$ cat src/rtl/mem_port_arbiter_if.sv
// Bus bundle shared by the core-side masters and the memory-side slave.
// The requester drives the request fields; the responder drives stall and the response fields.
interface mem_port_arbiter_if;
  logic        en;
  logic        we;
  logic [29:0] addr;
  logic [31:0] wdata;
  logic [3:0]  mask;
  logic        stall;
  logic [31:0] rdata;
  logic        valid;
  logic        err;

  modport master (
    output en, we, addr, wdata, mask,
    input  stall, rdata, valid, err
  );

  modport slave (
    input  en, we, addr, wdata, mask,
    output stall, rdata, valid, err
  );
endinterface

$ cat src/rtl/mem_port_arbiter.sv
// Merges the instruction-fetch (M0) and data (M1) master ports onto one memory slave port.
// An owner FIFO records which master issued each accepted request so in-order responses route back.
module mem_port_arbiter #(
  parameter int DEPTH        = 4,
  parameter int STARVE_LIMIT = 3
) (
  input  logic                clk,
  input  logic                rst,
  mem_port_arbiter_if.slave   m0_bus,
  mem_port_arbiter_if.slave   m1_bus,
  mem_port_arbiter_if.master  s_bus,
  output logic                proto_err_o
);
  localparam int PW = $clog2(DEPTH);
  localparam int CW = PW + 1;
  localparam int SW = $clog2(STARVE_LIMIT + 1);
  localparam logic [SW-1:0] STARVE_MAX = SW'(STARVE_LIMIT);
  localparam logic [CW-1:0] COUNT_FULL = CW'(DEPTH);

  logic [CW-1:0] count_q, count_d;
  logic [PW-1:0] wr_ptr_q, rd_ptr_q;
  logic [SW-1:0] starve_q, starve_d;
  logic          proto_err_q;
  logic          owner_q [DEPTH];

  logic full, empty, contended, gnt1, accept, pop, head;

  assign full      = (count_q == COUNT_FULL);
  assign empty     = (count_q == '0);
  assign contended = m0_bus.en & m1_bus.en;
  assign gnt1      = m1_bus.en & ~(contended & (starve_q == STARVE_MAX));

  // Request path is purely combinational from the granted master.
  assign s_bus.en    = (m0_bus.en | m1_bus.en) & ~full & ~rst;
  assign s_bus.we    = gnt1 ? m1_bus.we    : m0_bus.we;
  assign s_bus.addr  = gnt1 ? m1_bus.addr  : m0_bus.addr;
  assign s_bus.wdata = gnt1 ? m1_bus.wdata : m0_bus.wdata;
  assign s_bus.mask  = gnt1 ? m1_bus.mask  : m0_bus.mask;

  assign accept = s_bus.en & ~s_bus.stall;
  assign m0_bus.stall = m0_bus.en & ~(accept & ~gnt1);
  assign m1_bus.stall = m1_bus.en & ~(accept & gnt1);

  assign head = owner_q[rd_ptr_q];
  assign pop  = s_bus.valid & ~empty & ~rst;

  assign m0_bus.valid = pop & ~head;
  assign m1_bus.valid = pop & head;
  assign m0_bus.rdata = s_bus.rdata;
  assign m1_bus.rdata = s_bus.rdata;
  assign m0_bus.err   = s_bus.err;
  assign m1_bus.err   = s_bus.err;

  assign proto_err_o = proto_err_q;

  always_comb begin
    count_d  = count_q + CW'(accept) - CW'(pop);
    starve_d = starve_q;
    // Only an accepted grant counts as a win; a stalled M1 does not starve M0 further.
    if (accept && !gnt1) begin
      starve_d = '0;
    end else if (accept && contended && (starve_q != STARVE_MAX)) begin
      starve_d = starve_q + 1'b1;
    end
  end

  always_ff @(posedge clk) begin
    if (rst) begin
      count_q     <= '0;
      wr_ptr_q    <= '0;
      rd_ptr_q    <= '0;
      starve_q    <= '0;
      proto_err_q <= 1'b0;
    end else begin
      count_q  <= count_d;
      starve_q <= starve_d;
      if (accept) wr_ptr_q <= wr_ptr_q + 1'b1;
      if (pop)    rd_ptr_q <= rd_ptr_q + 1'b1;
      if (s_bus.valid && empty) proto_err_q <= 1'b1;
    end
  end

  // Owner storage needs no reset: entries are only read once written behind the pointers.
  always_ff @(posedge clk) begin
    if (accept) owner_q[wr_ptr_q] <= gnt1;
  end
endmodule
$ cat src/flat_wrapper.sv
// flat-port wrapper written by rule: the top's interface ports become plain ports
module mem_port_arbiter_flat 
#(
  parameter int DEPTH        = 4,
  parameter int STARVE_LIMIT = 3
)
  (clk, rst, proto_err_o, m0_bus_en, m0_bus_we, m0_bus_addr, m0_bus_wdata, m0_bus_mask, m0_bus_stall, m0_bus_rdata, m0_bus_valid, m0_bus_err, m1_bus_en, m1_bus_we, m1_bus_addr, m1_bus_wdata, m1_bus_mask, m1_bus_stall, m1_bus_rdata, m1_bus_valid, m1_bus_err, s_bus_en, s_bus_we, s_bus_addr, s_bus_wdata, s_bus_mask, s_bus_stall, s_bus_rdata, s_bus_valid, s_bus_err);
  mem_port_arbiter_if m0_bus_i ();
  mem_port_arbiter_if m1_bus_i ();
  mem_port_arbiter_if s_bus_i ();
  input  logic clk;
  input  logic rst;
  output logic proto_err_o;
  input wire logic [$bits(m0_bus_i.en)-1:0] m0_bus_en;
  input wire logic [$bits(m0_bus_i.we)-1:0] m0_bus_we;
  input wire logic [$bits(m0_bus_i.addr)-1:0] m0_bus_addr;
  input wire logic [$bits(m0_bus_i.wdata)-1:0] m0_bus_wdata;
  input wire logic [$bits(m0_bus_i.mask)-1:0] m0_bus_mask;
  output wire logic [$bits(m0_bus_i.stall)-1:0] m0_bus_stall;
  output wire logic [$bits(m0_bus_i.rdata)-1:0] m0_bus_rdata;
  output wire logic [$bits(m0_bus_i.valid)-1:0] m0_bus_valid;
  output wire logic [$bits(m0_bus_i.err)-1:0] m0_bus_err;
  input wire logic [$bits(m1_bus_i.en)-1:0] m1_bus_en;
  input wire logic [$bits(m1_bus_i.we)-1:0] m1_bus_we;
  input wire logic [$bits(m1_bus_i.addr)-1:0] m1_bus_addr;
  input wire logic [$bits(m1_bus_i.wdata)-1:0] m1_bus_wdata;
  input wire logic [$bits(m1_bus_i.mask)-1:0] m1_bus_mask;
  output wire logic [$bits(m1_bus_i.stall)-1:0] m1_bus_stall;
  output wire logic [$bits(m1_bus_i.rdata)-1:0] m1_bus_rdata;
  output wire logic [$bits(m1_bus_i.valid)-1:0] m1_bus_valid;
  output wire logic [$bits(m1_bus_i.err)-1:0] m1_bus_err;
  output wire logic [$bits(s_bus_i.en)-1:0] s_bus_en;
  output wire logic [$bits(s_bus_i.we)-1:0] s_bus_we;
  output wire logic [$bits(s_bus_i.addr)-1:0] s_bus_addr;
  output wire logic [$bits(s_bus_i.wdata)-1:0] s_bus_wdata;
  output wire logic [$bits(s_bus_i.mask)-1:0] s_bus_mask;
  input wire logic [$bits(s_bus_i.stall)-1:0] s_bus_stall;
  input wire logic [$bits(s_bus_i.rdata)-1:0] s_bus_rdata;
  input wire logic [$bits(s_bus_i.valid)-1:0] s_bus_valid;
  input wire logic [$bits(s_bus_i.err)-1:0] s_bus_err;
  assign m0_bus_i.en = m0_bus_en;
  assign m0_bus_i.we = m0_bus_we;
  assign m0_bus_i.addr = m0_bus_addr;
  assign m0_bus_i.wdata = m0_bus_wdata;
  assign m0_bus_i.mask = m0_bus_mask;
  assign m0_bus_stall = m0_bus_i.stall;
  assign m0_bus_rdata = m0_bus_i.rdata;
  assign m0_bus_valid = m0_bus_i.valid;
  assign m0_bus_err = m0_bus_i.err;
  assign m1_bus_i.en = m1_bus_en;
  assign m1_bus_i.we = m1_bus_we;
  assign m1_bus_i.addr = m1_bus_addr;
  assign m1_bus_i.wdata = m1_bus_wdata;
  assign m1_bus_i.mask = m1_bus_mask;
  assign m1_bus_stall = m1_bus_i.stall;
  assign m1_bus_rdata = m1_bus_i.rdata;
  assign m1_bus_valid = m1_bus_i.valid;
  assign m1_bus_err = m1_bus_i.err;
  assign s_bus_en = s_bus_i.en;
  assign s_bus_we = s_bus_i.we;
  assign s_bus_addr = s_bus_i.addr;
  assign s_bus_wdata = s_bus_i.wdata;
  assign s_bus_mask = s_bus_i.mask;
  assign s_bus_i.stall = s_bus_stall;
  assign s_bus_i.rdata = s_bus_rdata;
  assign s_bus_i.valid = s_bus_valid;
  assign s_bus_i.err = s_bus_err;
  mem_port_arbiter #(.DEPTH(DEPTH), .STARVE_LIMIT(STARVE_LIMIT)) u_core (.clk(clk), .rst(rst), .m0_bus(m0_bus_i), .m1_bus(m1_bus_i), .s_bus(s_bus_i), .proto_err_o(proto_err_o));
endmodule
$ cat config.mk
export PLATFORM = ihp-sg13g2
export DESIGN_NAME = mem_port_arbiter_flat
export DESIGN_NICKNAME = d
export VERILOG_FILES = /design/src/rtl/mem_port_arbiter_if.sv /design/src/rtl/mem_port_arbiter.sv /design/src/flat_wrapper.sv
export SDC_FILE = /design/constraint.sdc
export NUM_CORES = 1
export LEC_CHECK = 0
export BUFFER_PORTS_ARGS = -buffer_cell sg13g2_buf_2
export CAP_MARGIN = 20
export CORE_UTILIZATION = 33
export CTS_CLUSTER_DIAMETER = 40
export CTS_CLUSTER_SIZE = 5
export DETAILED_ROUTE_END_ITERATION = 10
export PLACE_DENSITY = 0.79
export SETUP_SLACK_MARGIN = 0.05
export SYNTH_ARGS = -nofsm -noshare
export SYNTH_HDL_FRONTEND = slang
export SYNTH_SLANG_ARGS = --single-unit
$ cat constraint.sdc
create_clock -name clk -period 1.3 [get_ports clk]
set_clock_uncertainty 0.1 [all_clocks]
set_input_delay 0 -clock clk [delete_from_list [all_inputs] [get_ports clk]]
set_output_delay 0 -clock clk [all_outputs]
set_load 0.02 [all_outputs]
==> key figures, run 1 <==
Pwr
  – Sequential share of power: 40.2%
  – Power share of the combinational group: 46.1%
  – Internal power: between 1 and 1.5 mW
  – NetSw: 0.526 mW
  – P per Cell Area: 308 nW/um^2
  – Worst VDD drop: roughly 2.4 mV
  – Leak pwr: 310 nW
  – Sw Ratio: 29.2%
  – Total power: approximately 1.8 mW
  – Clock Power Share: 13.7%

Yosys
  – Netlist cell types: 27
  – #FFs+latches synth: 16
  – Largest area contributor in the netlist: mux2_1
  – Primary FF master, synth: dfrbpq_1
  – Synth area leaders: mux2_1, dfrbpq_1, buf_1
  – Synth top cells by count: mux2_1, buf_1, dfrbpq_1
  – Yosys top cell area share: 39.8%
  – Most numerous cell in the Yosys netlist: mux2_1
  – Mapped Avg Cell Area: between 10 and 15 um^2
  – Mapped Area: 3370 um^2
  – Post-Syn Instances: 237
  – Seq/Total Area, Yosys: 23.2%
  – Synth warn: 1

Route
  – Vias per cell: roughly 5.5
  – Antenna-violating nets left: 0
  – Number of remaining DRC errors: 0
  – Drt wl/cell: about 39 um
  – WL final: 17400 um
  – Starting DRT DRC Count: 225
  – Drt pass-1 iters: 4
  – Via count: 2500

Clock network
  – Cts bufs inserted: 5
  – CTS tree: built
  – Latest clock arrival within the worst-skew pair: between 150 and 200 ps
  – H-tree depth: 2
  – Reg clk slew, reported paths: 30 ps
  – Clock Sinks: 16
  – CTS Root Cell: buf_4
  – CTS max path bufs: 2

Setup path
  – R2R Setup Slk: between 150 and 200 ps
  – WP data arrival: around 1100 ps
  – Critical path required time: ~1200 ps
  – Worst reg2reg endpoint: u_core.count_q[2]$_SDFF_PP0_
  – Startpoint of the worst register-to-register path: u_core.count_q[0]$_SDFF_PP0_
  – Worst Path Class, Setup: reg2out
  – Reg2Reg Depth: 5
  – Critical Path End Type: output pin
  – Top fanout value on the critical path: 8
  – Worst setup SP type: register

Die
  – Die X-Extent: 136 um
  – Die Span Y: 136 um
  – Area of the core: slightly below 10000 um^2
  – Area of the die: 18500 um^2
  – IO Pins: about 310
  – # rows: 26
  – Tap cell count: 0
  – Starting density of the core: between 30% and 40%

STA
  – Fin. Hold Viols: 0
  – Hold slack: 17.5 ps
  – Fin crit share: 93.6%
  – FMAX: 822 MHz
  – Final Max Tran Viols: 0
  – Slew @ Worst Pin: 235 ps
  – Setup TNS: 0 ps
  – Relative max-transition margin: 90.6%
  – Setup Viol. Count Final: 0
  – Max-fanout violation count: 0
  – RSZ-0062 raised after global routing: true
  – Minimum clock period: 1220 ps

Worst hold path
  – Min-delay src: m1_bus_en
  – Hold depth: 4
  – WHS Endpoint: u_core.starve_q[0]$_SDFFE_PP0P_
  – Min-Delay Path Class: in2reg

Layout
  – Fin nets: 626
  – Share of layout cells above drive strength 1: approximately half
  – Final Non-Filler Cells: 451
  – Layout Utilization: approximately three fifths
  – Area growth syn-to-layout: 73.2%
  – Antenna cells: 0

Global routing
  – Total Routing Usage GR: 10.9%
  – Initial antenna violation count: 0
  – Vias in the first global route: approximately 2500
  – Gr ovfl total: 0
  – First-pass GRT wire length: 21400 um
  – Largest net degree at the start of global routing: 9

Place
  – HPWL Detailed: ~12000 um
  – IO buf count: 212
  – Placed Cells: 406
  – Gpl congestion: 0.523

Run status
  – Status: complete, no violations

Flow run
  – Max Cap Viol: 0
==> cell type report <==
class                   instances  area (um^2)
clock buffers                   5         72.6
flip-flops and latches         16          786
inverters                      11         59.9
fillers                       519         4060
repair buffers                272         2880
multi-input cells             131         1930
tie cells                      16          116
==> worst max path at each step <==
| stage | start | end | slack, ps | depth (start not counted) |
|---|---|---|---|---|
| 2_1_floorplan | u_core.count_q[0]$_SDFF_PP0_ | u_core.owner_q[1]$_DFFE_PP_ | 270 | 6 |
| 4_1_cts | u_core.starve_q[0]$_SDFFE_PP0P_ | s_bus_wdata[28] | 50 | 6 |
| 3_3_place_gp | u_core.starve_q[0]$_SDFFE_PP0P_ | s_bus_wdata[3] | 150 | 7 |
| 6_report | u_core.starve_q[0]$_SDFFE_PP0P_ | s_bus_wdata[16] | 80 | 6 |
| 5_1_grt | u_core.starve_q[0]$_SDFFE_PP0P_ | s_bus_mask[0] | 30 | 6 |
| 3_5_place_dp | u_core.starve_q[0]$_SDFFE_PP0P_ | s_bus_wdata[3] | 100 | 7 |
==> cells by family after synthesis <==
family	after synthesis	share of synthesized area (%)
buf+inv	89	19.6
mux	75	40.9
simple gates	38	10.1
flops	16	23.2
compound gates	15	4.73
xor+xnor	3	1.29
other cells	1	0.215
==> per-stage QoR <==
stage | setup slack (ps) | area, um^2
floorplan | 266 | 3480
finish | 83.6 | 5840
CTS | 47.1 | 5670
detailed placement | 102 | 4970
global placement | 151 | 4970
global route | 27.7 | 5840
==> power by group through the flow <==
| stage | clock [mW] | sequential [mW] | combinational, mW |
|---|---|---|---|
| floorplan | 0 | 0.727 | 0.415 |
| finish | 0.247 | 0.724 | 0.830 |
| detailed placement | 0 | 0.730 | 0.621 |
| global placement | 0 | 0.730 | 0.610 |
| global route | 0.276 | 0.727 | 0.869 |
| CTS | 0.255 | 0.723 | 0.770 |
==> critical path: stages (launching register included) <==
cell and delay, ps:
dfrbpq_2 190, nand3_1 50, and2_2 130, buf_4 140, buf_4 130, mux2_1 180, buf_2 120
==> placed cells by master (no fill, tap or decap), types with 2 or more instances in the layout <==
cell type	synthesis	routed
a21o_1	2	2
a21oi_1	7	7
a221oi_1	3	3
buf_1	67	12
buf_2	10	210
buf_4	0	11
buf_8	1	7
dfrbpq_1	16	15
dlygate4sd3_1	0	36
inv_1	11	11
mux2_1	74	74
nand2_1	4	4
nand3_1	3	3
nand3b_1	2	2
nor2_1	13	13
nor3_1	4	3
nor4_1	3	3
o21ai_1	3	3
tiehi	1	16
xnor2_1	3	3
==> metal layers <==
metal | global-route usage (%) | part of all wire (%) | wire length, um
Metal4 | 0.993 | 5.8 | 1000
Metal5 | 0.0398 | 0.098 | 17
Metal2 | 27.2 | 51 | 8830
Metal3 | 16.7 | 43 | 7520
==> timing repair <==
item / in CTS / in global routing
setup endpoints to repair: 55 / 62
endpoints found under the hold margin: 69 / 0
hold buffers: 36 / 0
resized for setup: 10 / 19
pin swaps: 0 / 3
setup buffers: 1 / 3
Power figures use the tool's default switching activity.
==> run 2, diff against run 1 <==
Settings changed: BUFFER_PORTS_ARGS -buffer_cell sg13g2_buf_2 to unset, CORE_UTILIZATION 33 to 45, DONT_BUFFER_PORTS set to 1, PLACE_DENSITY 0.79 to 0.57.
==> key figures, run 2 (same netlist as run 1, synthesis figures left out) <==
Place
  – HPWL Detailed: 9820 um (was 11800 um)
  – IO buf count: 0 (was 212)
  – Gpl congestion: 0.649 (was 0.523)

STA
  – Fin crit share: 102% (was 93.6%)
  – Setup Viol. Count Final: 20 (was 0)
  – RSZ-0062 raised after global routing: true (unchanged)
  – Final Max Tran Viols: 0 (unchanged)
  – Max-fanout violation count: 0 (unchanged)
  – Relative max-transition margin: 85.2% (was 90.6%)
  – Slew @ Worst Pin: 371 ps (was 235 ps)
  – Setup TNS: -214 ps (was 0 ps)
  – Minimum clock period: 1320 ps (was 1220 ps)
  – Fin. Hold Viols: 0 (unchanged)
  – FMAX: 755 MHz (was 822 MHz)
  – Fin worst setup slack: -24.9 ps (was 83.6 ps)

Layout
  – Commonest non-fill, non-tap cell in the layout: mux2_2 (was buf_2)
  – Share of layout cells above drive strength 1: 32.4% (was 51.7%)
  – Highest-count cells in the layout ignoring fill and taps: mux2_2, dlygate4sd3_1, mux2_1 (was buf_2, mux2_1, dlygate4sd3_1)
  – Fin nets: 422 (was 626)
  – Antenna cells: 0 (unchanged)
  – # fillers: 341 (was 519)
  – Area growth syn-to-layout: 27.0% (was 73.2%)

Clock network
  – Cts bufs inserted: 5 (unchanged)
  – Clock Sinks: 16 (unchanged)
  – H-tree depth: 2 (unchanged)
  – Latest clock arrival within the worst-skew pair: 180 ps (about the same)
  – CTS Root Cell: buf_4 (unchanged)
  – CTS tree: built (unchanged)
  – CTS max path bufs: 2 (unchanged)
  – Reg clk slew, reported paths: 40 ps (was 30 ps)

Setup path
  – Critical path's largest stage delay: 190 ps (about the same)
  – CP dominant cell by count: buf_16 (was buf_4)
  – WP data arrival: 1220 ps (was 1120 ps)
  – Top fanout value on the critical path: 8 (unchanged)
  – Slowest CP cell: mux2_2 (was dfrbpq_2)
  – Critical path required time: 1200 ps (about the same)
  – Critical Path End Type: output pin (unchanged)
  – Worst setup SP type: register (unchanged)
  – Worst Path Class, Setup: reg2out (unchanged)
  – Crit-path cells: nand3_1 > and2_2 > buf_8 > buf_16 > buf_16 > buf_16 > buf_16 > buf_16 > mux2_2 (was nand3_1 > and2_2 > buf_4 > buf_4 > mux2_1 > buf_2)

Global routing
  – Vias in the first global route: 1623 (was 2471)
  – GRT busiest layer: Metal2 (unchanged)
  – Largest net degree at the start of global routing: 14 (was 9)
  – GR Metal4 Demand/Resource: 0.193% (was 0.993%)
  – Total Routing Usage GR: 11.1% (was 10.9%)
  – First-pass GRT wire length: 16900 um (was 21400 um)
  – GR Util Metal3: 16.9% (was 16.7%)
  – Initial antenna violation count: 0 (unchanged)
  – Metal2 GRT Util: 29.0% (was 27.2%)
  – Gr ovfl total: 0 (unchanged)

Pwr
  – Total power: 1.59 mW (was 1.80 mW)
  – Worst VDD drop: 2.45 mV (was 2.41 mV)
  – Leak pwr: 225 nW (was 310 nW)
  – P per Cell Area: 371 nW/um^2 (was 308 nW/um^2)

Run status
  – Status: finished, violations left (was complete, no violations)
  – Failing checks: negative setup slack

Route
  – Via count: 1692 (was 2500)
  – Starting DRT DRC Count: 147 (was 225)
  – Routed length on Metal4: 298 um (was 1000 um)
  – Number of remaining DRC errors: 0 (unchanged)
  – Vias per cell: 6.85 (was 5.54)
  – WL final: 13900 um (was 17400 um)
  – DR WL Metal3: 6240 um (was 7520 um)
  – Drt pass-1 iters: 4 (unchanged)
  – Drt wl/cell: 56.3 um (was 38.5 um)
  – Wl on Metal2: 7350 um (was 8830 um)
  – Antenna-violating nets left: 0 (unchanged)

Die
  – IO Pins: 312 (unchanged)
  – # rows: 22 (was 26)
  – Die X-Extent: 122 um (was 136 um)
  – Area of the die: 14800 um^2 (was 18500 um^2)
  – Starting density of the core: 47.2% (was 34.1%)
  – Area of the core: 7150 um^2 (was 9910 um^2)
  – Die Span Y: 122 um (was 136 um)
  – Tap cell count: 0 (unchanged)

Flow run
  – Max Cap Viol: 0 (unchanged)

Worst hold path
  – Min-Delay Path Class: in2out (was in2reg)
[run 2: changes by cell type in the layout (fill, tap and decap cells not counted), sizes merged]
cell | previous run | this run
buf | 241 | 35
dlygate4sd3 | 36 | 38
[run 2: what timing repair did]
action | in CTS | in global routing
hold buffers | 38 | 0
pin swaps | 2 | 2
setup endpoints to repair | 59 | 55
gates resized for setup | 91 | 11
setup buffers | 8 | 1
endpoints found under the hold margin | 79 | 0
[run 2: path summary, 6_finish.rpt]
| kind | endpoint | start | depth (start not counted) | slack, ps |
|---|---|---|---|---|
| worst min register to register | u_core.owner_q[0]$_DFFE_PP_ | u_core.owner_q[0]$_DFFE_PP_ | 1 | 230 |
| worst max register to register | u_core.count_q[2]$_SDFF_PP0_ | u_core.count_q[0]$_SDFF_PP0_ | 5 | 120 |
| worst min-delay path | s_bus_addr[6] | m1_bus_addr[6] | 1 | 20 |
| worst max-delay path | s_bus_addr[0] | u_core.starve_q[1]$_SDFFE_PP0P_ | 9 | -20 |
[run 2: cell type report]
class                           instances  area (um^2)  share of cell area [%]
Clock buffer                            5         72.6                    1.69
Inverter                               11         59.9                    1.40
Multi-Input combinational cell        131         2030                    47.4
Sequential cell                        16          784                    18.3
Tie cell                               16          116                    2.71
Timing Repair Buffer                   68         1220                    28.5
[run 2: power breakdown]
part           switching (mW)  internal [mW]  total (mW)
Clock                   0.111          0.141       0.252
Combinational           0.320          0.291       0.612
Sequential             0.0153          0.710       0.725
[run 2: critical path: cells and delay by family, from the launching register on]
| kind | cells | cell delay, ps |
|---|---|---|
| and+or+nand+nor | 2 | 230 |
| buffers and inverters | 6 | 440 |
| muxes | 1 | 190 |
| DFF | 1 | 180 |
[run 2: per-stage QoR]
stage	cell area (um^2)	hold WS (ps)	cells	setup slack (ps)	util [%]
2_1_floorplan	3480	-8.60	252	266	-
3_3_place_gp	3030	-99.9	194	-611	42.4
3_5_place_dp	3030	-99.9	194	-702	42.4
4_1_cts	4240	16.5	244	-36.6	59.3
5_1_grt	4290	17.5	247	-93.3	60.0
6_report	4290	15.1	247	-24.9	60.0
[run 2: layer usage]
metal	part of all wire (%)	vias up
Metal1	-	767
Metal2	53	874
Metal3	45	49
Metal4	2.1	2
Metal5	0.072	-
==> run 3, diff against run 2 <==
Settings changed: CORE_ASPECT_RATIO set to 1.1.
==> key figures, run 3 (same netlist as run 1, synthesis figures left out) <==
Run status
  – Status: complete, no violations (was finished, violations left)

Layout
  – Layout Utilization: 59.9% (was 60.0%)
  – Area growth syn-to-layout: 26.7% (was 27.0%)
  – Final Non-Filler Cells: 247 (unchanged)
  – Reg area: 784 um^2 (unchanged)
  – Antenna cells: 0 (unchanged)
  – Fin nets: 422 (unchanged)
  – # fillers: 345 (was 341)
  – Share of layout cells above drive strength 1: 25.5% (was 32.4%)
  – Footprint of the multi-input gates: 2000 um^2 (was 2030 um^2)
  – Commonest non-fill, non-tap cell in the layout: mux2_2 (unchanged)
  – Highest-count cells in the layout ignoring fill and taps: mux2_2, dlygate4sd3_1, mux2_1 (unchanged)

STA
  – Hold slack: 16.2 ps (was 15.1 ps)
  – Setup TNS: 0 ps (was -214 ps)
  – RSZ-0062 raised after global routing: true (unchanged)
  – Setup Viol. Count Final: 0 (was 20)
  – Minimum clock period: 1250 ps (was 1320 ps)
  – Fin. Hold Viols: 0 (unchanged)
  – Fin crit share: 95.9% (was 102%)
  – Slew @ Worst Pin: 350 ps (was 371 ps)
  – Final Max Tran Viols: 0 (unchanged)
  – FMAX: 802 MHz (was 755 MHz)
  – Relative max-transition margin: 86.0% (was 85.2%)
  – Fin worst setup slack: 52.8 ps (was -24.9 ps)
  – Max-fanout violation count: 0 (unchanged)

Die
  – Area of the core: 7140 um^2 (was 7150 um^2)
  – IO Pins: 312 (unchanged)
  – # rows: 23 (was 22)
  – Die X-Extent: 118 um (was 122 um)
  – Tap cell count: 0 (unchanged)
  – Starting density of the core: 47.3% (was 47.2%)
  – Die Span Y: 126 um (was 122 um)
  – Area of the die: 14800 um^2 (about the same)

Place
  – Gpl congestion: 0.777 (was 0.649)
  – IO buf count: 0 (unchanged)
  – Pre-CTS setup slack: -546 ps (was -702 ps)
  – Placed Cells: 194 (unchanged)
  – HPWL Detailed: 10000 um (was 9820 um)

Global routing
  – Vias in the first global route: 1584 (was 1623)
  – Largest net degree at the start of global routing: 14 (unchanged)
  – First-pass GRT wire length: 17700 um (was 16900 um)
  – Total Routing Usage GR: 11.8% (was 11.1%)
  – Initial antenna violation count: 0 (unchanged)
  – Gr ovfl total: 0 (unchanged)

Route
  – WL final: 13800 um (was 13900 um)
  – Via count: 1687 (was 1692)
  – Vias per cell: 6.83 (was 6.85)
  – Drt pass-1 iters: 4 (unchanged)
  – DR WL Metal3: 6030 um (was 6240 um)
  – Number of remaining DRC errors: 0 (unchanged)
  – Antenna-violating nets left: 0 (unchanged)
  – Wl on Metal2: 7150 um (was 7350 um)
  – Routed length on Metal4: 586 um (was 298 um)
  – Starting DRT DRC Count: 126 (was 147)
  – Drt wl/cell: 55.7 um (was 56.3 um)

Pwr
  – Worst VDD drop: 2.19 mV (was 2.45 mV)
  – Power share of the combinational group: 38.4% (was 38.5%)
  – Sw Ratio: 28.2% (was 28.1%)
  – Leak pwr: 225 nW (about the same)
  – Sequential share of power: 45.8% (was 45.6%)
  – NetSw: 0.448 mW (was 0.447 mW)
  – P per Cell Area: 371 nW/um^2 (about the same)
  – Clock Power Share: 15.8% (was 15.9%)
  – Internal power: 1.14 mW (about the same)

Clock network
  – Reg clk slew, reported paths: 40 ps (about the same)
  – H-tree depth: 2 (unchanged)
  – Clock Sinks: 16 (unchanged)
  – Latest clock arrival within the worst-skew pair: 180 ps (about the same)
  – CTS tree: built (unchanged)
  – Cts bufs inserted: 5 (unchanged)
  – CTS Root Cell: buf_4 (unchanged)
  – CTS max path bufs: 2 (unchanged)

Setup path
  – WP data arrival: 1150 ps (was 1220 ps)
  – Critical Path End Type: output pin (unchanged)
  – Worst Path Class, Setup: reg2out (unchanged)
  – Worst setup SP type: register (unchanged)
  – Critical path required time: 1200 ps (about the same)
  – Top fanout value on the critical path: 8 (unchanged)

Worst hold path
  – Min-Delay Path Class: in2out (unchanged)

Flow run
  – Max Cap Viol: 0 (unchanged)
[run 3: cell types whose count changed in the layout (fill, tap and decap cells not counted)]
cell / before / now
buf_2: 3 / 0
buf_8: 6 / 3
mux2_2: 53 / 42
buf_16: 7 / 9
nor3_1: 3 / 4
buf_4: 7 / 6
buf_1: 12 / 17
nor3_2: 1 / 0
mux2_1: 21 / 32
[run 3: layout make-up]
cell class | instances | share of cell area (%)
Clock buffer | 5 | 1.70
Multi-Input combinational cell | 131 | 46.9
Sequential cell | 16 | 18.3
Tie cell | 16 | 2.72
Inverter | 11 | 1.40
Timing Repair Buffer | 68 | 28.9
[run 3: path summary, 6_finish.rpt]
kind	start	endpoint	slack [ps]	cells past startpoint
min reg2reg	u_core.rd_ptr_q[1]$_SDFFE_PP0P_	u_core.rd_ptr_q[1]$_SDFFE_PP0P_	220	2
max reg2reg	u_core.count_q[0]$_SDFF_PP0_	u_core.count_q[2]$_SDFF_PP0_	140	5
min	m1_bus_wdata[25]	s_bus_wdata[25]	20	1
max	u_core.starve_q[1]$_SDFFE_PP0P_	s_bus_addr[1]	50	8
[run 3: routing by layer]
| layer | GRT usage, % | part of all wire, % | vias to the layer above |
|---|---|---|---|
| Metal1 | - | - | 768 |
| Metal2 | 30.3 | 52 | 844 |
| Metal3 | 17.3 | 44 | 75 |
| Metal4 | 1.72 | 4.3 | 0 |
| Metal5 | 0 | 0 | - |
[run 3: power groups by stage]
stage	clock [mW]	sequential, mW	combinational, mW
after CTS	0.259	0.726	0.600
after floorplan	0	0.727	0.415
after detailed placement	0	0.733	0.358
final	0.251	0.726	0.609
after global placement	0	0.732	0.356
after global routing	0.279	0.730	0.636
[run 3: what timing repair did]
item                                    in CTS  in global routing
endpoints found under the setup margin      61                 57
hold endpoints to repair                    79                  0
pin swaps                                    3                  2
setup buffers                                8                  1
resized for setup                           76                 15
hold buffers                                38                  0
gates cloned                                 0                  0
[run 3: worst max-delay path, stage by stage, from the launching register on]
cell and delay (ps):
dfrbpq_1 180, nand3_1 90, and2_2 130, buf_8 80
buf_16 70, buf_16 70, buf_16 70, buf_16 80
mux2_2 190
[run 3: through the flow]
step	total power [mW]	area (um^2)
finish	1.59	4270
global route	1.64	4270
CTS	1.59	4260
detailed placement	1.09	3030
global placement	1.09	3030
floorplan	1.14	3480
